<file path="src/rtl/axis_framer_pkg.sv">
// Shared definitions for the AXI-Stream packet framer: FSM encoding and
// header/trailer field positions.
package axis_framer_pkg;

  localparam int unsigned STATE_WIDTH = 2;
  localparam int unsigned SEQ_WIDTH   = 16;
  localparam int unsigned MAGIC_WIDTH = 16;

  localparam int unsigned MAGIC_LSB = 16;
  localparam int unsigned SEQ_LSB   = 0;
  localparam int unsigned OVF_BIT   = 31;

  typedef enum logic [STATE_WIDTH-1:0] {
    IDLE    = 2'd0,
    PAYLOAD = 2'd1,
    TRAILER = 2'd2
  } framer_state_t;

endpackage

</file>
<file path="src/rtl/axis_pipe_reg.sv">
// One-stage AXI-Stream output register. A beat is captured on load while the
// slot is free and is held unchanged for as long as downstream stalls.
module axis_pipe_reg #(
  parameter int unsigned DATA_WIDTH = 32
) (
  input  logic                  axis_aclk,
  input  logic                  axis_areset,
  input  logic                  load,
  input  logic [DATA_WIDTH-1:0] load_tdata,
  input  logic                  load_tlast,
  input  logic                  m_axis_tready,
  output logic [DATA_WIDTH-1:0] m_axis_tdata,
  output logic                  m_axis_tvalid,
  output logic                  m_axis_tlast,
  output logic                  out_free_c
);

  assign out_free_c = ~m_axis_tvalid | m_axis_tready;

  // Load wins over drain; an unconsumed beat is never overwritten.
  always_ff @(posedge axis_aclk or posedge axis_areset) begin
    if (axis_areset) begin
      m_axis_tvalid <= 1'b0;
      m_axis_tlast  <= 1'b0;
      m_axis_tdata  <= '0;
    end else if (load && out_free_c) begin
      m_axis_tvalid <= 1'b1;
      m_axis_tlast  <= load_tlast;
      m_axis_tdata  <= load_tdata;
    end else if (m_axis_tready) begin
      m_axis_tvalid <= 1'b0;
      m_axis_tlast  <= 1'b0;
    end
  end

endmodule

</file>
<file path="src/rtl/axis_packet_framer.sv">
// Wraps each combined AXI-Stream packet in a header beat {magic, seq} and a
// trailer beat {overflow, word count} so the host can detect lost/short packets.
module axis_packet_framer
  import axis_framer_pkg::*;
#(
  parameter int unsigned          AXIS_TDATA_WIDTH = 32,
  parameter logic [MAGIC_WIDTH-1:0] HEADER_MAGIC   = 16'hA55A,
  parameter int unsigned          CNT_WIDTH        = 16
) (
  input  logic                        axis_aclk,
  input  logic                        axis_areset,
  output logic                        s_axis_tready,
  input  logic [AXIS_TDATA_WIDTH-1:0] s_axis_tdata,
  input  logic                        s_axis_tvalid,
  input  logic                        s_axis_tlast,
  input  logic                        m_axis_tready,
  output logic [AXIS_TDATA_WIDTH-1:0] m_axis_tdata,
  output logic                        m_axis_tvalid,
  output logic                        m_axis_tlast,
  output logic [SEQ_WIDTH-1:0]        seq_out,
  output logic                        busy
);

  localparam logic [CNT_WIDTH-1:0] CNT_MAX = '1;

  framer_state_t                 state_q, state_d;
  logic [CNT_WIDTH-1:0]          cnt_q;
  logic                          ovf_q;
  logic [SEQ_WIDTH-1:0]          seq_q;

  logic                          out_free_c;
  logic                          load_c;
  logic [AXIS_TDATA_WIDTH-1:0]   load_tdata_c;
  logic                          load_tlast_c;
  logic                          cnt_clr_c;
  logic                          cnt_inc_c;
  logic                          seq_inc_c;

  axis_pipe_reg #(
    .DATA_WIDTH (AXIS_TDATA_WIDTH)
  ) u_out_reg (
    .axis_aclk     (axis_aclk),
    .axis_areset   (axis_areset),
    .load          (load_c),
    .load_tdata    (load_tdata_c),
    .load_tlast    (load_tlast_c),
    .m_axis_tready (m_axis_tready),
    .m_axis_tdata  (m_axis_tdata),
    .m_axis_tvalid (m_axis_tvalid),
    .m_axis_tlast  (m_axis_tlast),
    .out_free_c    (out_free_c)
  );

  always_ff @(posedge axis_aclk or posedge axis_areset) begin
    if (axis_areset) begin
      state_q <= IDLE;
      busy    <= 1'b0;
    end else begin
      state_q <= state_d;
      busy    <= (state_d != IDLE);
    end
  end

  // Next state, beat mux and the side effects of each load.
  always_comb begin
    state_d       = state_q;
    s_axis_tready = 1'b0;
    load_c        = 1'b0;
    load_tdata_c  = '0;
    load_tlast_c  = 1'b0;
    cnt_clr_c     = 1'b0;
    cnt_inc_c     = 1'b0;
    seq_inc_c     = 1'b0;

    unique case (state_q)
      IDLE: begin
        // The waiting input word only triggers the header; it is taken next.
        if (s_axis_tvalid && out_free_c) begin
          load_c                                = 1'b1;
          load_tdata_c[MAGIC_LSB +: MAGIC_WIDTH] = HEADER_MAGIC;
          load_tdata_c[SEQ_LSB +: SEQ_WIDTH]     = seq_q;
          cnt_clr_c                             = 1'b1;
          state_d                               = PAYLOAD;
        end
      end
      PAYLOAD: begin
        s_axis_tready = out_free_c;
        if (s_axis_tvalid && out_free_c) begin
          load_c       = 1'b1;
          load_tdata_c = s_axis_tdata;
          cnt_inc_c    = 1'b1;
          if (s_axis_tlast) begin
            state_d = TRAILER;
          end
        end
      end
      TRAILER: begin
        if (out_free_c) begin
          load_c                       = 1'b1;
          load_tdata_c[CNT_WIDTH-1:0]  = cnt_q;
          load_tdata_c[OVF_BIT]        = ovf_q;
          load_tlast_c                 = 1'b1;
          seq_inc_c                    = 1'b1;
          state_d                      = IDLE;
        end
      end
      default: begin
        state_d = IDLE;
      end
    endcase
  end

  // Saturating payload counter; overflow is sticky until the next header.
  always_ff @(posedge axis_aclk or posedge axis_areset) begin
    if (axis_areset) begin
      cnt_q <= '0;
      ovf_q <= 1'b0;
    end else if (cnt_clr_c) begin
      cnt_q <= '0;
      ovf_q <= 1'b0;
    end else if (cnt_inc_c) begin
      if (cnt_q == CNT_MAX) begin
        ovf_q <= 1'b1;
      end else begin
        cnt_q <= cnt_q + CNT_WIDTH'(1);
      end
    end
  end

  always_ff @(posedge axis_aclk or posedge axis_areset) begin
    if (axis_areset) begin
      seq_q <= '0;
    end else if (seq_inc_c) begin
      seq_q <= seq_q + SEQ_WIDTH'(1);
    end
  end

  assign seq_out = seq_q;

endmodule

</file>
<file path="config.mk">
export PLATFORM = ihp-sg13g2
export DESIGN_NAME = axis_packet_framer
export DESIGN_NICKNAME = d
export VERILOG_FILES = /design/src/rtl/axis_framer_pkg.sv /design/src/rtl/axis_pipe_reg.sv /design/src/rtl/axis_packet_framer.sv
export SDC_FILE = /design/constraint.sdc
export NUM_CORES = 1
export LEC_CHECK = 0
export BUFFER_PORTS_ARGS = -buffer_cell sg13g2_buf_2
export CORE_MARGIN = 20
export CORE_UTILIZATION = 35
export DETAILED_ROUTE_END_ITERATION = 7
export PLACE_DENSITY_LB_ADDON = 0.3
export SETUP_SLACK_MARGIN = 0.05
export SLEW_MARGIN = 20
export SYNTH_ARGS = -nofsm -noshare
export SYNTH_HDL_FRONTEND = slang
export SYNTH_SLANG_ARGS = --single-unit
</file>
<file path="constraint.sdc">
create_clock -name axis_aclk -period 1.5 [get_ports axis_aclk]
set_input_delay 0.075 -clock axis_aclk [delete_from_list [all_inputs] [get_ports axis_aclk]]
set_output_delay 0.075 -clock axis_aclk [all_outputs]
set_load 0.01 [all_outputs]
</file>
<file path="ihp-sg13g2_excerpts/config.mk">
# Excerpt of ihp-sg13g2/config.mk
# A value set with ?= is a default, which the design's own settings replace.
export DONT_USE_CELLS += \
sg13g2_lgcp_1 \
sg13g2_sighold \
sg13g2_slgcp_1 \
sg13g2_dfrbp_2
export CORE_MARGIN ?= 17.5
export PLACE_DENSITY ?= 0.65
export MIN_ROUTING_LAYER    ?= Metal2
export MAX_ROUTING_LAYER    ?= Metal5
</file>
<file path="ihp-sg13g2_excerpts/tech.lef">
# Excerpt of ihp-sg13g2/lef/sg13g2_tech.lef
LAYER Metal1
  TYPE ROUTING ;
  DIRECTION HORIZONTAL ;
  PITCH 0.42 ;
  WIDTH 0.16 ;
END Metal1
LAYER Metal2
  TYPE ROUTING ;
  DIRECTION VERTICAL ;
  PITCH 0.48 ;
  WIDTH 0.20 ;
END Metal2
LAYER Metal3
  TYPE ROUTING ;
  DIRECTION HORIZONTAL ;
  PITCH 0.42 ;
  WIDTH 0.20 ;
END Metal3
LAYER Metal4
  TYPE ROUTING ;
  DIRECTION VERTICAL ;
  PITCH 0.48 ;
  WIDTH 0.20 ;
END Metal4
LAYER Metal5
  TYPE ROUTING ;
  DIRECTION HORIZONTAL ;
  PITCH 0.42 ;
  WIDTH 0.20 ;
END Metal5
# Excerpt of ihp-sg13g2/lef/sg13g2_stdcell.lef
SITE CoreSite
  CLASS CORE ;
  SIZE 0.48 BY 3.78 ;
END CoreSite
</file>
<file path="ihp-sg13g2_excerpts/setRC.tcl">
# Excerpt of ihp-sg13g2/setRC.tcl
# kohm/um and pF/um, for estimates until the routed wires are extracted.
set_layer_rc -layer Metal2 -resistance 2.53519E-03 -capacitance 1.69121E-04
set_layer_rc -layer Metal3 -resistance 1.54329E-03 -capacitance 1.82832E-04
set_layer_rc -layer Metal4 -resistance 6.31424E-04 -capacitance 1.66454E-04
set_layer_rc -layer Metal5 -resistance 6.84051E-04 -capacitance 8.57431E-05
set_wire_rc -signal -resistance 2.07259E-03 -capacitance 1.73072E-04
set_wire_rc -clock -resistance 2.48603E-03 -capacitance 1.44812E-04
</file>
<file path="ihp-sg13g2_excerpts/cells.lib">
/* An excerpt, not the whole library; the values are those that the flow read. It holds, for a
   selection of cell families, the type with the most total area after synthesis of run 1. It also
   covers part of the worst setup path after layout of run 1. Delay tables are given for some arcs
   of that path, cut to the rows and columns near its slews and loads. Further tables are examples,
   with their first few index points only. Everything else is left out. */
/* ihp-sg13g2/lib/sg13g2_stdcell_typ_1p20V_25C.lib */
library (sg13g2_stdcell_typ_1p20V_25C) {
  delay_model : table_lookup;
  capacitive_load_unit (1,pf);
  leakage_power_unit : "1pW";
  time_unit : "1ns";
  voltage_unit : "1V";
  nom_temperature : 25;
  nom_voltage : 1.2;
  operating_conditions (sg13g2_stdcell_typ_1p20V_25C) {
    process : 1;
    temperature : 25;
    voltage : 1.2;
  }
  power_lut_template (POWER_7x7ds1) {
    variable_1 : input_transition_time;
    variable_2 : total_output_net_capacitance;
  }
  lu_table_template (TIMING_DELAY_7x7ds1) {
    variable_1 : input_net_transition;
    variable_2 : total_output_net_capacitance;
  }
  power_lut_template (passive_POWER_7x1ds1) {
    variable_1 : input_transition_time;
  }
  cell (sg13g2_a21oi_1) {
    area : 9.072;
    pin (Y) {
      direction : "output";
      function : "!((A1*A2)+B1)";
      timing () {
        related_pin : "A2";
        timing_sense : negative_unate;
        timing_type : combinational;
        cell_rise (TIMING_DELAY_7x7ds1) {
          index_1 ("0.0186, 0.0966");
          index_2 ("0.001, 0.0234");
          values ( \
            "0.0549455, 0.186451", \
            "0.0831245, 0.219637" \
          );
        }
      }
    }
    pin (A1) {
      direction : "input";
      capacitance : 0.00301392;
    }
    pin (A2) {
      direction : "input";
      capacitance : 0.00304949;
    }
    pin (B1) {
      direction : "input";
      capacitance : 0.00287829;
    }
  }
  cell (sg13g2_a22oi_1) {
    area : 10.8486;
    cell_leakage_power : 138.865;
    pin (Y) {
      direction : "output";
      function : "!((A1*A2)+(B1*B2))";
    }
    pin (A1) {
      direction : "input";
      capacitance : 0.00310361;
    }
    pin (A2) {
      direction : "input";
      capacitance : 0.00309569;
    }
    pin (B1) {
      direction : "input";
      capacitance : 0.00303787;
    }
    pin (B2) {
      direction : "input";
      capacitance : 0.00301539;
    }
  }
  cell (sg13g2_dfrbpq_1) {
    area : 48.9888;
    cell_leakage_power : 510.516;
    pin (Q) {
      direction : "output";
      function : "IQ";
      timing () {
        related_pin : "CLK";
        timing_sense : non_unate;
        timing_type : rising_edge;
        cell_rise (TIMING_DELAY_7x7ds1) {
          index_1 ("0.0186, 0.0966");
          index_2 ("0.001, 0.0234, 0.039, 0.0648");
          values ( \
            "0.156312, 0.221556, 0.264872, 0.336742", \
            "0.193883, 0.259702, 0.303134, 0.374646" \
          );
        }
      }
    }
    pin (CLK) {
      direction : "input";
      capacitance : 0.00276968;
      internal_power () {
        rise_power (passive_POWER_7x1ds1) {
          index_1 ("0.0186, 0.0966");
          values ( \
            "0.0110468, 0.0106605" \
          );
        }
      }
    }
    pin (D) {
      direction : "input";
      capacitance : 0.00141962;
    }
    pin (RESET_B) {
      direction : "input";
      capacitance : 0.00508666;
    }
    ff (IQ,IQN) {
      clear : "RESET_B'";
      clocked_on : "CLK";
      next_state : "D";
    }
  }
  cell (sg13g2_mux2_1) {
    area : 18.144;
    cell_leakage_power : 246.339;
    pin (X) {
      direction : "output";
      function : "(!S*A0)+(S*A1)";
    }
    pin (A0) {
      direction : "input";
      capacitance : 0.00278055;
    }
    pin (A1) {
      direction : "input";
      capacitance : 0.00288461;
    }
    pin (S) {
      direction : "input";
      capacitance : 0.00505031;
    }
  }
  cell (sg13g2_nand2_1) {
    area : 7.2576;
    cell_leakage_power : 81.2456;
    pin (Y) {
      direction : "output";
      function : "!(A*B)";
      internal_power () {
        related_pin : "B";
        rise_power (POWER_7x7ds1) {
          index_1 ("0.0186, 0.0966, 0.174");
          index_2 ("0.001, 0.0234");
          values ( \
            "0.00191815, 0.00206323", \
            "0.00176814, 0.00192937", \
            "0.00188254, 0.00186873" \
          );
        }
      }
    }
    pin (A) {
      direction : "input";
      capacitance : 0.00288593;
    }
    pin (B) {
      direction : "input";
      capacitance : 0.00297812;
    }
  }
  cell (sg13g2_nand3_1) {
    area : 9.072;
    pin (Y) {
      direction : "output";
      function : "!(A*B*C)";
      timing () {
        related_pin : "C";
        timing_sense : negative_unate;
        timing_type : combinational;
        cell_fall (TIMING_DELAY_7x7ds1) {
          index_1 ("0.174, 0.3294");
          index_2 ("0.001, 0.0234");
          values ( \
            "0.099889, 0.250183", \
            "0.123249, 0.295429" \
          );
        }
      }
    }
    pin (A) {
      direction : "input";
      capacitance : 0.00287977;
    }
    pin (B) {
      direction : "input";
      capacitance : 0.00300949;
    }
    pin (C) {
      direction : "input";
      capacitance : 0.00297917;
    }
  }
  cell (sg13g2_nor2_1) {
    area : 7.2576;
    pin (Y) {
      direction : "output";
      function : "!(A+B)";
      timing () {
        related_pin : "B";
        timing_sense : negative_unate;
        timing_type : combinational;
        cell_rise (TIMING_DELAY_7x7ds1) {
          index_1 ("0.0966, 0.174");
          index_2 ("0.001, 0.0234");
          values ( \
            "0.0583183, 0.203188", \
            "0.0706742, 0.236449" \
          );
        }
      }
    }
    pin (A) {
      direction : "input";
      capacitance : 0.00304068;
    }
    pin (B) {
      direction : "input";
      capacitance : 0.00291906;
    }
  }
  cell (sg13g2_o21ai_1) {
    area : 9.072;
    cell_leakage_power : 126.64;
    pin (Y) {
      direction : "output";
      function : "!((A1+A2)*B1)";
    }
    pin (A1) {
      direction : "input";
      capacitance : 0.00337155;
    }
    pin (A2) {
      direction : "input";
      capacitance : 0.0033406;
    }
    pin (B1) {
      direction : "input";
      capacitance : 0.00320963;
    }
  }
  cell (sg13g2_or4_1) {
    area : 14.5152;
    pin (X) {
      direction : "output";
      function : "(A+B+C+D)";
      timing () {
        related_pin : "B";
        timing_sense : positive_unate;
        timing_type : combinational;
        cell_fall (TIMING_DELAY_7x7ds1) {
          index_1 ("0.174, 0.3294, 0.6408");
          index_2 ("0.0234, 0.039");
          values ( \
            "0.315357, 0.35701", \
            "0.349032, 0.391333", \
            "0.398725, 0.442148" \
          );
        }
      }
    }
    pin (A) {
      direction : "input";
      capacitance : 0.00258785;
    }
    pin (B) {
      direction : "input";
      capacitance : 0.00249715;
    }
    pin (C) {
      direction : "input";
      capacitance : 0.00246439;
    }
    pin (D) {
      direction : "input";
      capacitance : 0.00238229;
    }
  }
}
</file>
Yosys cells after proc, flatten, opt, wreduce, memory -nomap -nowiden
Cells that the tools add are included.
{"block": "totals", "regBits": 70, "latchBits": 0, "mem_bits_rw": 0, "romBits": 0, "input_bits": 37, "wordCells": 54, "n_memories": 0}
{"block": "op_classes", "add_sub_neg": 2, "mul": 0, "n_div": 0, "magnitude_cmp": 0, "eq_ne": 4, "shift": 0, "mux": 28, "n_bitwise": 2, "reduce_logical": 10}
{"operator": "$mux W16", "n": 4}
{"operator": "$mux W32", "n": 2}
{"operator": "$pmux W16 S3", "n": 1}
{"operator": "$add A16 B1 Y16 const B", "n": 2}
{"operator": "$pmux W15 S2", "n": 1}
{"operator": "$eq A16 B16 Y1 const B", "n": 1}
{"operator": "$mux W1", "n": 13}
{"operator": "$mux W2", "n": 4}
{"operator": "$reduce_bool A2 Y1", "n": 4}
{"operator": "$pmux W2 S3", "n": 1}
{"operator": "$reduce_and A2 Y1", "n": 2}
{"operator": "$pmux W1 S3", "n": 1}
{"operator": "$eq A2 B1 Y1 const B", "n": 1}
{"operator": "$eq A2 B2 Y1 const B", "n": 1}
{"operator": "$logic_and A1 B1 Y1", "n": 2}
{"operator": "$logic_not A2 Y1", "n": 1}
{"operator": "$ne A2 B2 Y1 const B", "n": 1}
{"operator": "$pmux W1 S2", "n": 1}
{"operator": "$reduce_or A2 Y1", "n": 1}
{"operator": "$not A1 Y1", "n": 1}
{"operator": "$or A1 B1 Y1", "n": 1}

Longest topological paths before layout
Gate-level depths: netlist of run 1.
{"block": "logic_depth", "word_depth": 7, "ltp_mapped": 7}

Cells and area by module
Synthesis of run 1 repeated with hierarchy kept, for this count alone.
{"block": "unflattened", "cells_unflattened": 357, "area_unflattened_um2": 6574.6}
{"module": "axis_packet_framer", "instances": 1, "cells_each": 280, "area_per_inst_um2": 4175.9, "seq_area_each_um2": 1763.6}
{"module": "axis_pipe_reg", "instances": 1, "cells_each": 77, "area_per_inst_um2": 2398.6, "seq_area_each_um2": 1665.6}

Least setup slack after synthesis of run 1
No wires, ideal clock.
{"block": "synth_timing", "path_kind": "flip-flop to flip-flop", "from": "reg state_q[0]", "to": "reg seq_q[10], in the netlist seq_out[10]", "t_arrival_ns": 1.096, "slack_ns": 0.280, "stages_incl_launch_ff": 7, "period_less_slack_ns": 1.220, "path_cell_list": "dfrbpq_1 -> buf_8 -> nand2b_2 -> nor4_2 -> nand4_1 -> nor3_2 -> xor2_1"}
{"block": "synth_between", "elab_chain_len": 2}
{"item": "start: declaration", "line": "axis_packet_framer.sv:26", "text": "framer_state_t state_q, state_d;"}
{"item": "start signal: assignment", "line": "axis_packet_framer.sv:59", "text": "state_q <= state_d;"}
{"item": "$eq A2 B2 Y1", "line": "axis_packet_framer.sv:75", "text": "unique case (state_q)"}
{"item": "$mux W1", "line": "axis_packet_framer.sv:75"}
{"item": "end signal: assignment", "line": "axis_packet_framer.sv:134", "text": "seq_q <= seq_q + SEQ_WIDTH'(1);"}
{"item": "end: declaration", "line": "axis_packet_framer.sv:29", "text": "logic [SEQ_WIDTH-1:0] seq_q;"}
Every way passes these cells.
A chain may end at the register's enable or synchronous reset.

Worst setup path after layout of run 1
{"block": "layout_timing", "from": "reg cnt_q[4]", "to": "reg cnt_q[15]"}
{"block": "layout_between", "elab_chain_len": 4, "word_cells_on_any_way": 7, "classes_between": "1 x add/sub; 2 x eq/ne; 3 x mux; 1 x reduce/logical"}
{"item": "start: declaration", "line": "axis_packet_framer.sv:27", "text": "logic [CNT_WIDTH-1:0] cnt_q;"}
{"item": "start signal: assignment", "line": "axis_packet_framer.sv:125", "text": "cnt_q <= cnt_q + CNT_WIDTH'(1);"}
{"item": "$add A16 B1 Y16", "line": "axis_packet_framer.sv:125"}
{"item": "$mux W16", "line": "axis_packet_framer.sv:122", "text": "if (cnt_q == CNT_MAX) begin"}
{"item": "$mux W16", "line": "axis_packet_framer.sv:121", "text": "end else if (cnt_inc_c) begin"}
{"item": "$mux W16", "line": "axis_packet_framer.sv:118", "text": "end else if (cnt_clr_c) begin"}
Parallel ways exist; a longest one is shown, timed or not. The select of a mux whose other input is x is not followed.

Cells and area after synthesis of run 1, for the excerpt's cell types
{"cell": "dfrbpq_1", "n": 70, "area_um2": 3429.2}
{"cell": "nand2_1", "n": 61, "area_um2": 442.7}
{"cell": "nand3_1", "n": 33, "area_um2": 299.4}
{"cell": "mux2_1", "n": 15, "area_um2": 272.2}
{"cell": "o21ai_1", "n": 22, "area_um2": 199.6}
{"cell": "a22oi_1", "n": 18, "area_um2": 195.3}
{"cell": "a21oi_1", "n": 17, "area_um2": 154.2}
{"cell": "nor2_1", "n": 20, "area_um2": 145.2}
{"cell": "or4_1", "n": 3, "area_um2": 43.5}
{"cell": "other types (20)", "n": 98, "area_um2": 990.7}
{"cell": "total", "n": 357, "area_um2": 6171.9}

Slew, load and delay along the final worst setup path of run 1
With extracted wires. A load is pins plus wire; the timer also models wire resistance, so a delay can differ from the table's value at that load.
{"block": "layout_path_start", "path_kind": "flip-flop to flip-flop", "launch_clk_at_ns": 0.3319}
{"cell": "dfrbpq_1", "pins": "CLK->Q", "edge_in_out": "rise->rise", "wire_delay_in_ns": 0.0000, "in_slew_ns": 0.0341, "output_load_pF": 0.0246, "cell_delay_ns": 0.2323, "t_out_ns": 0.5642}
{"cell": "nand4_1", "pins": "C->Y", "edge_in_out": "rise->fall", "wire_delay_in_ns": 0.0004, "in_slew_ns": 0.1058, "output_load_pF": 0.0164, "cell_delay_ns": 0.2325, "t_out_ns": 0.7972}
{"cell": "or4_1", "pins": "B->X", "edge_in_out": "fall->fall", "wire_delay_in_ns": 0.0002, "in_slew_ns": 0.2096, "output_load_pF": 0.0319, "cell_delay_ns": 0.3457, "t_out_ns": 1.1431}
{"cell": "nor2_1", "pins": "B->Y", "edge_in_out": "fall->rise", "wire_delay_in_ns": 0.0004, "in_slew_ns": 0.1300, "output_load_pF": 0.0183, "cell_delay_ns": 0.1822, "t_out_ns": 1.3256}
{"cell": "nand3_1", "pins": "C->Y", "edge_in_out": "rise->fall", "wire_delay_in_ns": 0.0002, "in_slew_ns": 0.1768, "output_load_pF": 0.0038, "cell_delay_ns": 0.1194, "t_out_ns": 1.4453}
{"cell": "a21oi_1", "pins": "A2->Y", "edge_in_out": "fall->rise", "wire_delay_in_ns": 0.0000, "in_slew_ns": 0.0677, "output_load_pF": 0.0057, "cell_delay_ns": 0.1007, "t_out_ns": 1.5460}
{"block": "layout_path_end", "t_arrival_ns": 1.5460, "required_ns": 1.7021, "slack_ns": 0.1560}

==> results of run 1 <==
==> cells in the mapped netlist, drive strengths merged, types with 3 or more instances <==
library cell and n:
a21o 5, a21oi 17, a22oi 18, and2 4
buf 21, dfrbpq 70, inv 14, mux2 15
nand2 61, nand2b 4, nand3 33, nand4 7
nor2 22, nor3 13, nor4 6, o21ai 22
or4 3, xnor2 10, xor2 6
==> registers in the layout (all words and copies together), names as in the netlist <==
signal and cells:
cnt_q 16, ovf_q 1, u_out_reg.m_axis_tvalid 1, state_q 2, seq_out 16, u_out_reg.m_axis_tdata 32, busy 1, u_out_reg.m_axis_tlast 1
==> repair_timing <==
item                       in CTS  in global routing
setup buffers                   0                  1
gates resized for setup         0                  1
setup endpoints to repair       0                  8
hold buffers                   20                  0
hold endpoints to repair       21                  0
==> tightest hold or removal path: cells and delay by family <==
family | cells | cell delay, ps
multiplexers | 1 | 90
buffers and inverters | 1 | 50
AO/OA/AOI/OAI | 1 | 50
AND/OR/NAND/NOR | 1 | 30
==> stage by stage <==
| step | power [W] | cell area [µm²] | worst slack (ps) | cells | utilization |
|---|---|---|---|---|---|
| final | 0.00616 | 7890 | 156 | 511 | 0.463 |
| after CTS | 0.00623 | 7870 | 119 | 510 | 0.462 |
| after detailed placement | 0.00484 | 7090 | 119 | 463 | 0.417 |
| after floorplan | 0.00420 | 6170 | 280 | 357 | - |
| after global routing | 0.00650 | 7890 | 60.8 | 511 | 0.463 |
| after global placement | 0.00481 | 7090 | 160 | 463 | 0.417 |
==> area by class of cell <==
| type | count | area [µm²] |
|---|---|---|
| fillers | 1032 | 9140 |
| repair buffers | 148 | 1430 |
| inverters | 14 | 78.0 |
| multi-input cells | 252 | 2510 |
| clock inverters | 10 | 54.4 |
| clock buffers | 17 | 392 |
| flip-flops and latches | 70 | 3430 |
==> worst min-delay path by stage <==
stage | from | end | cells after the start
detailed placement | s_axis_tdata[27] | u_out_reg.m_axis_tdata[27] | 3
floorplan | s_axis_tdata[16] | u_out_reg.m_axis_tdata[16] | 2
CTS | s_axis_tdata[3] | u_out_reg.m_axis_tdata[3] | 4
global route | s_axis_tdata[7] | u_out_reg.m_axis_tdata[7] | 5
global placement | s_axis_tdata[27] | u_out_reg.m_axis_tdata[27] | 3
finish | s_axis_tdata[15] | u_out_reg.m_axis_tdata[15] | 4
==> per-layer routing <==
metal   vias up  global-route usage
Metal5        -                   0
Metal4        2                   0
Metal2     1379               0.164
Metal1     1594                   -
Metal3       51              0.0952
==> power by group through the flow <==
stage / registers [W] / clock network (W) / logic (W)
after global placement: 0.00344 / 0 / 0.00136
after CTS: 0.00344 / 0.00138 / 0.00141
after detailed placement: 0.00347 / 0 / 0.00137
final: 0.00344 / 0.00135 / 0.00137
after global routing: 0.00349 / 0.00147 / 0.00155
after floorplan: 0.00350 / 0 / 0.000698
==> kinds of logic (layout without fill, tap and decap cells) <==
| logic type | count (synthesis) | in the layout | synth area share |
|---|---|---|---|
| AO/OA/AOI/OAI | 62 | 62 | 0.0993 |
| XOR/XNOR | 16 | 16 | 0.0376 |
| buffers and inverters | 35 | 189 | 0.0397 |
| flip-flops | 70 | 70 | 0.556 |
| multiplexers | 15 | 15 | 0.0441 |
| AND/OR/NAND/NOR | 159 | 159 | 0.224 |
==> results summary, run 1 <==
The critical path goes through nand4_1 -> or4_1 -> nor2_1 -> nand3_1 -> a21oi_1. In the final timing run, aggregate negative setup slack is 0 ps. For this run, the total global-route usage over all layers was measured as 0.0628. The count of TritonRoute iterations in the first routing pass came out at 4. The number of buffers and inverters on the critical path is 0. The synthesized netlist net count is 394. The power spent charging and discharging nets is 0.00148 W. The number of clock buffers added by TritonCTS is 17.

The clock-pin transition on the worst setup and hold timing paths is 30 ps. Of the cells placed in the final design, the portion with a size suffix greater than 1 is 0.227. Across the placement rows, the number of tap cells is 0. The max-fanout violation count came out at 1. Hold is met by approximately 26 ps. The initial antenna violation count is 0. The run finished, with violations left. The worst path arrival time came out at between 1500 and 2000 ps. The number of global-route vias before repair is 3104. Once detail routing completed, the nets flagged for antenna violations numbered 0. The most common cell after layout, fill and taps aside is buf_2. The area of the die came out at roughly 0.03 mm². For this run, the number of Yosys warnings is 1. Using the TritonRoute via totals, the vias-per-cell ratio works out to 5.92. The depth of the worst register-to-register path came out at 5.

The pin count of the biggest net entering global routing came out at 17. The floorplan die width is 173 µm. The first-pass GRT wire length came out at between 20 and 25 mm. The kind of launch point of the worst setup path is a flop. For this block, the initial DRC count from the detailed router was 152.

Detailed routing inserted a total of 3026 vias. Yosys attributes the largest share of cell area to dfrbpq_1, nand2_1, nand3_1. Global routing finished with a remaining overflow of 0. The last weighted congestion value of the routability-driven placer came out at roughly 0.54.

The min-delay analysis places its worst path in the category in2reg. The worst slew margin relative to its limit is 0.864. In this run the core area contains 34 standard-cell rows. Setup repair after global routing left no endpoint under its margin. The final reports fail on fanout limit.

The Metal4 wirelength from detailed routing is 199 µm. The half-perimeter wire length of the detailed placement result is approximately 11 mm. The count of input and output buffers is 88.

The number of max-capacitance violations reported is 0. The initial utilization of the core area, before any placement, comes to 0.363. The peak per-stage delay on the critical path is approximately 350 ps.

The fraction of post-synthesis cell area in the top cell type by area is 0.556. The peak fanout along the critical path came out at 7. The gate count of the mapped netlist is 357. The root buffer cell is buf_4. The critical path endpoint is cnt_q[15]. The instance count on the critical path came out at 5.

The critical path is of the reg2reg type. The sequential share of the synthesized area came out at 0.556. The vertical die dimension is 173 µm.

The final layout contains 540 nets. The reg-to-reg critical path startpoint is cnt_q[4]. The most critical setup path has its startpoint at cnt_q[4]. The number of distinct library cells after synthesis came out at 29. TritonCTS built the clock tree. The number of pins with negative max-slew slack in the final report is 0.

The hold violation count in the final report was 0. The Metal3 wire length came out at 5.94 mm. The required time of the worst setup path came out at 1700 ps. The detailed-route wire length came out at 13.6 mm. The total of flip-flops plus latches after synthesis is 70.

The internal power consumption came out at 0.00467 W. The cell accounting for the most synthesized area is dfrbpq_1. The number of setup violations in the final report came out at 0. The wire length on Metal2 is approximately 7.5 mm. The clock skew came out at roughly 2.9 ps.

The number of clock sinks seen by CTS came out at 70. The register-to-register setup slack is 160 ps. For this run, design rule violations remaining after detail routing come to 0. The fraction of power spent switching nets is 0.241. The largest individual stage delay along the critical path comes from the cell or4_1.

The actual slew at the worst max-slew pin came out at around 340 ps. Of the total power, registers draw 0.558. The worst setup path is captured at a flop. The antenna cell count came out at 0.

The summed instance area of the synthesized netlist came out at 0.00617 mm². The worst supply voltage drop on vdd came out at 16.9 mV. Dividing the final minimum period by the clock period gives 0.896. In this run the power density over the cells is 781 mW/mm². In this run the critical register-to-register path is captured at cnt_q[15]. The I/O pin total came out at 89. The number of levels the H-tree was split into came out at 4. Subtracting the final worst setup slack from the clock period gives between 1000 and 1500 ps. For the worst-skew pair, the clock arrives at the later sink with an insertion delay of 330 ps.

Among all flip-flop cells after synthesis, the most frequent one is dfrbpq_1. Grouping stages by cell kind, the critical path spends the most delay in simple AND/OR/NAND/NOR gates. The average footprint of a synthesized cell is roughly 17 µm².

In this run the static leakage power is between 600 and 700 nW. Of the total power, combinational logic draws 0.223. The growth of design area from synthesis to finish came out at 27.8%.

Of the total power, the clock network draws 0.219. The top cell types in the final layout, fill and taps aside, are buf_2, dfrbpq_1, nand2_1, buf_1, nand3_1. The area inside the core boundary is 0.0170 mm². Derived from the worst setup path, the maximum achievable clock frequency is around 740 MHz. After detailed routing, the average wire length per cell comes to 26.6 µm. Signal routing reaches up to Metal5.

The clock tree buffer depth is 2.
(Power assumes the default switching activity.)
==> run 2: changes to the inputs <==
CORE_ASPECT_RATIO = 0.8   (was default)
CORE_MARGIN = 24   (was 20)
TNS_END_PERCENT = 20   (was default)
==> run 2 against run 1 <==
The run still ends with fanout limit unresolved. Register-to-register slack barely moved. Die area grew 9.7%. Clock power up 69%. Clock skew is 3.4 ps higher. Non-clock buffer count rose by 3. Utilization grew 2.8 points. Worst setup slack about the same. Via count up 1.3%. Critical endpoint unchanged. Largest power group unchanged.
==> results summary, run 2 (same netlist as run 1, synthesis figures left out) <==
The floorplan die width is 196 µm (was 173 µm). The half-perimeter wire length of the detailed placement result is 11.2 mm (was 10.5 mm). The clock skew is 6.23 ps (was 2.85 ps). The setup TNS after final layout came to 0 ps (unchanged). The most common cell after layout, fill and taps aside is buf_2 (unchanged). The flip-flop count of the largest register, all copies and words added is 32 (unchanged). Critical path, cell by cell: nand4_1 -> or4_1 -> nor2_1 -> nand3_1 -> a21oi_1 (unchanged). The vertical die dimension is 167 µm (was 173 µm). The worst slew margin relative to its limit came out at 0.863 (was 0.864). The overall global routing resource usage came out at 0.0605 (was 0.0628). The filler cell count came to 988 (was 1032).

The utilization after layout was 0.491 (was 0.463). The max-fanout violation count is 1 (unchanged). The path category of the worst min-delay check is in2reg (unchanged). The area inside the core boundary came out at 0.0168 mm² (was 0.0170 mm²). The kind of launch point of the worst setup path was a flop (unchanged). The worst path arrival time is 1510 ps (was 1550 ps). Commonest non-fill, non-tap cells in the layout: buf_2, dfrbpq_1, nand2_1, buf_1, nand3_1 (unchanged). The tap cell count is 0 (unchanged). The power per cell area is 863 mW/mm² (was 781 mW/mm²). The family of cells with the greatest summed delay on the critical path was simple AND/OR/NAND/NOR gates (unchanged). The number of global-route vias before repair is 3351 (was 3104). The number of max-capacitance violations reported came to 0 (unchanged).

The count of input and output buffers is 88 (unchanged). The ratio of routed vias to standard cells is 5.96 (was 5.92). The cell row count was 30 (was 34). The effective utilization at floorplan is 0.367 (was 0.363).

The number of levels the H-tree was split into came to 4 (unchanged). The clock-pin transition on the worst setup and hold timing paths came out at 30 ps (about the same). The detailed-route wire length came to 14.4 mm (was 13.6 mm). The post-route clock period utilization came to 0.896 (about the same). Setup repair after global routing missed its margin: true (was false). The pin count of the biggest net entering global routing is 17 (unchanged). The maximum clock rate was 744 MHz (about the same). The number of pins with negative max-slew slack in the final report is 0 (unchanged).

The standby leakage power came out at 591 nW (was 616 nW). Run status: complete, but fails checks (unchanged). The required time of the worst setup path came out at 1660 ps (was 1700 ps).

The area of the die was 0.0328 mm² (was 0.0299 mm²). The residual antenna-violating net count after detailed routing is 0 (unchanged). The last weighted congestion value of the routability-driven placer came out at 0.537 (was 0.539). The worst supply voltage drop on vdd came out at 15.6 mV (was 16.9 mV). The antenna cell count is 0 (unchanged). The via total after detailed routing came out at 3066 (was 3026).

The startpoint-to-endpoint class of the critical path is reg2reg (unchanged). The source-to-sink clock delay at the later pin of the worst-skew pair came out at 290 ps (was 330 ps). The average wire per cell in the routed design was 28.0 µm (was 26.6 µm).

The hold violation count in the final report is 0 (unchanged). The growth of design area from synthesis to finish came out at 33.9% (was 27.8%). The master of the slowest instance on the critical path was or4_1 (unchanged). The count of TritonRoute iterations in the first routing pass was 4 (unchanged). The initial antenna violation count is 0 (unchanged). The fraction of layout cells with a size suffix above 1 came out at 0.228 (was 0.227). The register-to-register setup slack came to 160 ps (about the same).

The I/O pin total came out at 89 (unchanged). The number of setup violations in the final report is 0 (unchanged). The area used by multi-input combinational logic came out at 0.00250 mm² (was 0.00251 mm²). The peak fanout along the critical path came out at 7 (unchanged). Violated checks: fanout limit (unchanged). The first-pass GRT wire length was 22.6 mm (was 21.3 mm). The TritonCTS clock tree is built (unchanged). The total congestion overflow after global routing came out at 0 (unchanged). The number of remaining DRC errors came out at 0 (unchanged).

The actual slew at the worst max-slew pin came out at 343 ps (was 341 ps). The number of buffers and inverters on the critical path came out at 0 (unchanged). The total CTS buffers came out at 17 (unchanged).

The net count of the finished layout is 543 (was 540). The starting DRC count in detailed routing came out at 186 (was 152). The peak per-stage delay on the critical path came out at 360 ps (was 350 ps). The clock tree buffer depth came out at 2 (unchanged). The minimum period implied by the final worst setup slack was 1340 ps (about the same). The largest register by flop count is u_out_reg.m_axis_tdata (unchanged).

The number of clock sinks seen by CTS is 70 (unchanged). The register cell area after layout came out at 0.00343 mm² (unchanged). The type of destination of the critical path is a flop (unchanged). The root buffer cell is buf_8 (was buf_4).
==> run 2: cell count changes in the layout (fill, tap and decap cells not counted), sizes merged <==
cell	change
dlygate4sd3	-2
buf	+5
==> run 2: report_power, final <==
part	internal, W	switching [W]
Combinational	0.000651	0.000768
Clock	0.00161	0.000665
Sequential	0.00321	0.000225
Total	0.00548	0.00166
==> run 2: metrics by stage <==
stage / setup WS [ps] / hold WS [ps] / std cells / instance area [µm²] / power [W]
CTS: 131 / 19.1 / 513 / 8250 / 0.00719
floorplan: 280 / 176 / 357 / 6170 / 0.00420
global route: 43.8 / 47.7 / 514 / 8260 / 0.00746
global placement: 214 / 243 / 468 / 7150 / 0.00484
finish: 156 / 42.7 / 514 / 8260 / 0.00713
detailed placement: 154 / 246 / 468 / 7150 / 0.00487
==> run 2: final cells by class <==
| type | instances | share of cell area |
|---|---|---|
| Clock buffer | 17 | 0.0907 |
| Clock inverter | 10 | 0.00659 |
| Inverter | 14 | 0.00944 |
| Multi-Input combinational cell | 252 | 0.302 |
| Sequential cell | 70 | 0.415 |
| Timing Repair Buffer | 151 | 0.176 |
==> run 2: path summary, 6_finish.rpt <==
kind | from | end | depth (start not counted)
hold / removal | s_axis_tvalid | state_q[0] | 3
setup / recovery | cnt_q[5] | cnt_q[15] | 5
hold reg to reg | ovf_q | ovf_q | 2
max in group asynchronous | axis_areset | u_out_reg.m_axis_tdata[30] | 4
min in group asynchronous | axis_areset | seq_out[15] | 2
setup reg to reg | cnt_q[5] | cnt_q[15] | 5
==> run 2: routing by layer <==
layer,wire length (µm),part of all wire,global-route usage
Metal2,7140,0.50,0.136
Metal3,7120,0.49,0.108
Metal4,149,0.010,0
Metal5,0,0,0
==> run 2: timing repair <==
item,in CTS,in global routing
endpoints found under the setup margin,0,5
endpoints found under the hold margin,18,0
setup buffers,0,1
resized for setup,0,0
hold buffers,18,0
==> run 2: worst min-delay path: stages <==
cell and delay (ps):
buf_2 70, a21oi_1 80, nor3_1 60
==> run 3: changes to the inputs <==
--- a/constraint.sdc
+++ b/constraint.sdc
@@ -3,2 +3,2 @@
 set_output_delay 0.075 -clock axis_aclk [all_outputs]
-set_load 0.01 [all_outputs]
+set_load 0.02 [all_outputs]
==> run 3 against run 2 <==
The run still ends with fanout limit unresolved. Die area stayed put. Fmax up 2.6%. Non-clock buffer count is the same. Largest power group unchanged. Cell count unchanged.
==> results summary, run 3 (same netlist as run 1, synthesis figures left out) <==
The starting DRC count in detailed routing came out at 179 (was 186). The effective utilization at floorplan came out at 0.367 (unchanged). The count of TritonRoute iterations in the first routing pass came out at 4 (unchanged).

The largest register by flop count was u_out_reg.m_axis_tdata (unchanged). Run status: complete, but fails checks (unchanged). Commonest non-fill, non-tap cells in the layout: buf_2, dfrbpq_1, nand2_1, buf_1, nand3_1 (unchanged).

The last weighted congestion value of the routability-driven placer came out at 0.538 (was 0.537). The number of max-capacitance violations reported came out at 0 (unchanged). The area of the die came to 0.0328 mm² (unchanged). The clock skew came out at 3.64 ps (was 6.23 ps).

The actual slew at the worst max-slew pin was 347 ps (was 343 ps). The TritonCTS clock tree is built (unchanged). The fraction of layout cells with a size suffix above 1 is 0.228 (unchanged). The growth of design area from synthesis to finish came out at 33.9% (unchanged).

The post-place instance area is 0.00715 mm² (unchanged). The total congestion overflow after global routing is 0 (unchanged). The type of destination of the critical path is a flop (unchanged). The flip-flop count of the largest register, all copies and words added is 32 (unchanged).

The I/O pin total came to 89 (unchanged). The post-route clock period utilization came out at 0.873 (was 0.896). The clock-pin transition on the worst setup and hold timing paths is 30 ps (about the same).

The total CTS buffers came out at 17 (unchanged). The worst path arrival time was 1480 ps (was 1510 ps). The worst slew margin relative to its limit came out at 0.862 (was 0.863). The worst supply voltage drop on vdd is 23.0 mV (was 15.6 mV). Violated checks: fanout limit (unchanged).

The clock tree buffer depth came out at 2 (unchanged). The number of global-route vias before repair came out at 3305 (was 3351). The source-to-sink clock delay at the later pin of the worst-skew pair is 290 ps (about the same). The number of levels the H-tree was split into came to 4 (unchanged). The overall global routing resource usage came out at 0.0595 (was 0.0605).

The peak per-stage delay on the critical path came out at 350 ps (was 360 ps). The residual antenna-violating net count after detailed routing came to 0 (unchanged). The number of remaining DRC errors came to 0 (unchanged). The antenna cell count is 0 (unchanged). The peak fanout along the critical path came out at 5 (was 7). The power per cell area is 882 mW/mm² (was 863 mW/mm²). The standby leakage power is 589 nW (was 591 nW). The number of buffers and inverters on the critical path is 0 (unchanged). The family of cells with the greatest summed delay on the critical path was simple AND/OR/NAND/NOR gates (unchanged).

The half-perimeter wire length of the detailed placement result came out at 11.1 mm (was 11.2 mm). The required time of the worst setup path is 1670 ps (was 1660 ps). The pin count of the biggest net entering global routing was 17 (unchanged). The average wire per cell in the routed design came out at 27.9 µm (was 28.0 µm).

Setup repair after global routing missed its margin: false (was true). The most common cell after layout, fill and taps aside is buf_2 (unchanged). The final design area excluding fillers is 0.00826 mm² (unchanged). The count of input and output buffers came to 88 (unchanged).

The cell row count came to 30 (unchanged). The net count of the finished layout came out at 543 (unchanged). The tap cell count came to 0 (unchanged).

The master of the slowest instance on the critical path is nand4_1 (was or4_1). The kind of launch point of the worst setup path is a flop (unchanged). The number of pins with negative max-slew slack in the final report is 0 (unchanged). The floorplan die width came out at 196 µm (unchanged). The number of clock sinks seen by CTS is 70 (unchanged). The setup TNS after final layout is 0 ps (unchanged). The max-fanout violation count is 1 (unchanged). The total of cells resized after clock tree synthesis was 0 (unchanged). The maximum clock rate came out at 763 MHz (was 744 MHz).

The initial antenna violation count came to 0 (unchanged). The first-pass GRT wire length came out at 22.1 mm (was 22.6 mm). The hold violation count in the final report is 0 (unchanged). The vertical die dimension was 167 µm (unchanged).

The utilization after layout is 0.491 (unchanged). The area inside the core boundary was 0.0168 mm² (unchanged). The startpoint-to-endpoint class of the critical path was reg2reg (unchanged). The minimum period implied by the final worst setup slack came out at 1310 ps (was 1340 ps). The root buffer cell is buf_8 (unchanged).

The via total after detailed routing came out at 3066 (unchanged). The detailed-route wire length is 14.3 mm (was 14.4 mm). The ratio of routed vias to standard cells is 5.96 (unchanged). The number of setup violations in the final report is 0 (unchanged). The path category of the worst min-delay check is in2reg (unchanged). Critical path, cell by cell: nand2b_2 -> nor4_2 -> nand4_1 -> nor2_1 -> xor2_1 (was nand4_1 -> or4_1 -> nor2_1 -> nand3_1 -> a21oi_1).
run 3: cell counts in the layout (fill, tap and decap cells not counted):
No cell type changed its count.
run 3: worst min-delay path: stages:
cell,delay [ps]
buf_2,70
a21oi_1,70
nor3_1,60
run 3: metrics by stage:
stage / hold slack, ps / worst slack (ps) / std cells / power, W
6_report: 26.1 / 190 / 514 / 0.00729
5_1_grt: 50.4 / 78.4 / 514 / 0.00762
4_1_cts: 13.6 / 150 / 513 / 0.00736
3_5_place_dp: 247 / 176 / 468 / 0.00503
3_3_place_gp: 243 / 208 / 468 / 0.00500
2_1_floorplan: 176 / 278 / 357 / 0.00436
run 3: cell type report:
class	count	area (µm²)
clock inverters	10	54.4
inverters	14	78.0
fillers	993	8550
multi-input cells	252	2500
repair buffers	151	1460
clock buffers	17	749
flip-flops and latches	70	3430
run 3: final timing paths:
path	startpoint	end	slack, ps	cells past startpoint
setup / recovery	state_q[1]	seq_out[8]	190	5
hold / removal	s_axis_tvalid	state_q[0]	30	3
setup reg to reg	state_q[1]	seq_out[8]	190	5
hold reg to reg	ovf_q	ovf_q	280	2
max in group asynchronous	axis_areset	u_out_reg.m_axis_tdata[1]	970	4
min in group asynchronous	axis_areset	u_out_reg.m_axis_tdata[13]	60	2
run 3: routing by layer:
layer | global-route usage | wire length [µm] | up-vias
Metal4 | 0 | 264 | 0
Metal3 | 0.109 | 7180 | 80
Metal2 | 0.131 | 6880 | 1385
Metal1 | - | - | 1601
Metal5 | 0 | 0 | -
run 3: where the power goes:
group / switching [W] / total [W] / internal [W]
clock network: 0.000665 / 0.00228 / 0.00161
registers: 0.000225 / 0.00344 / 0.00321
logic: 0.000921 / 0.00158 / 0.000655
run 3: timing repair:
item                                    4_1_cts  5_1_grt
setup buffers                                 0        1
hold buffers                                 18        0
endpoints found under the setup margin        0        2
hold endpoints to repair                     18        0
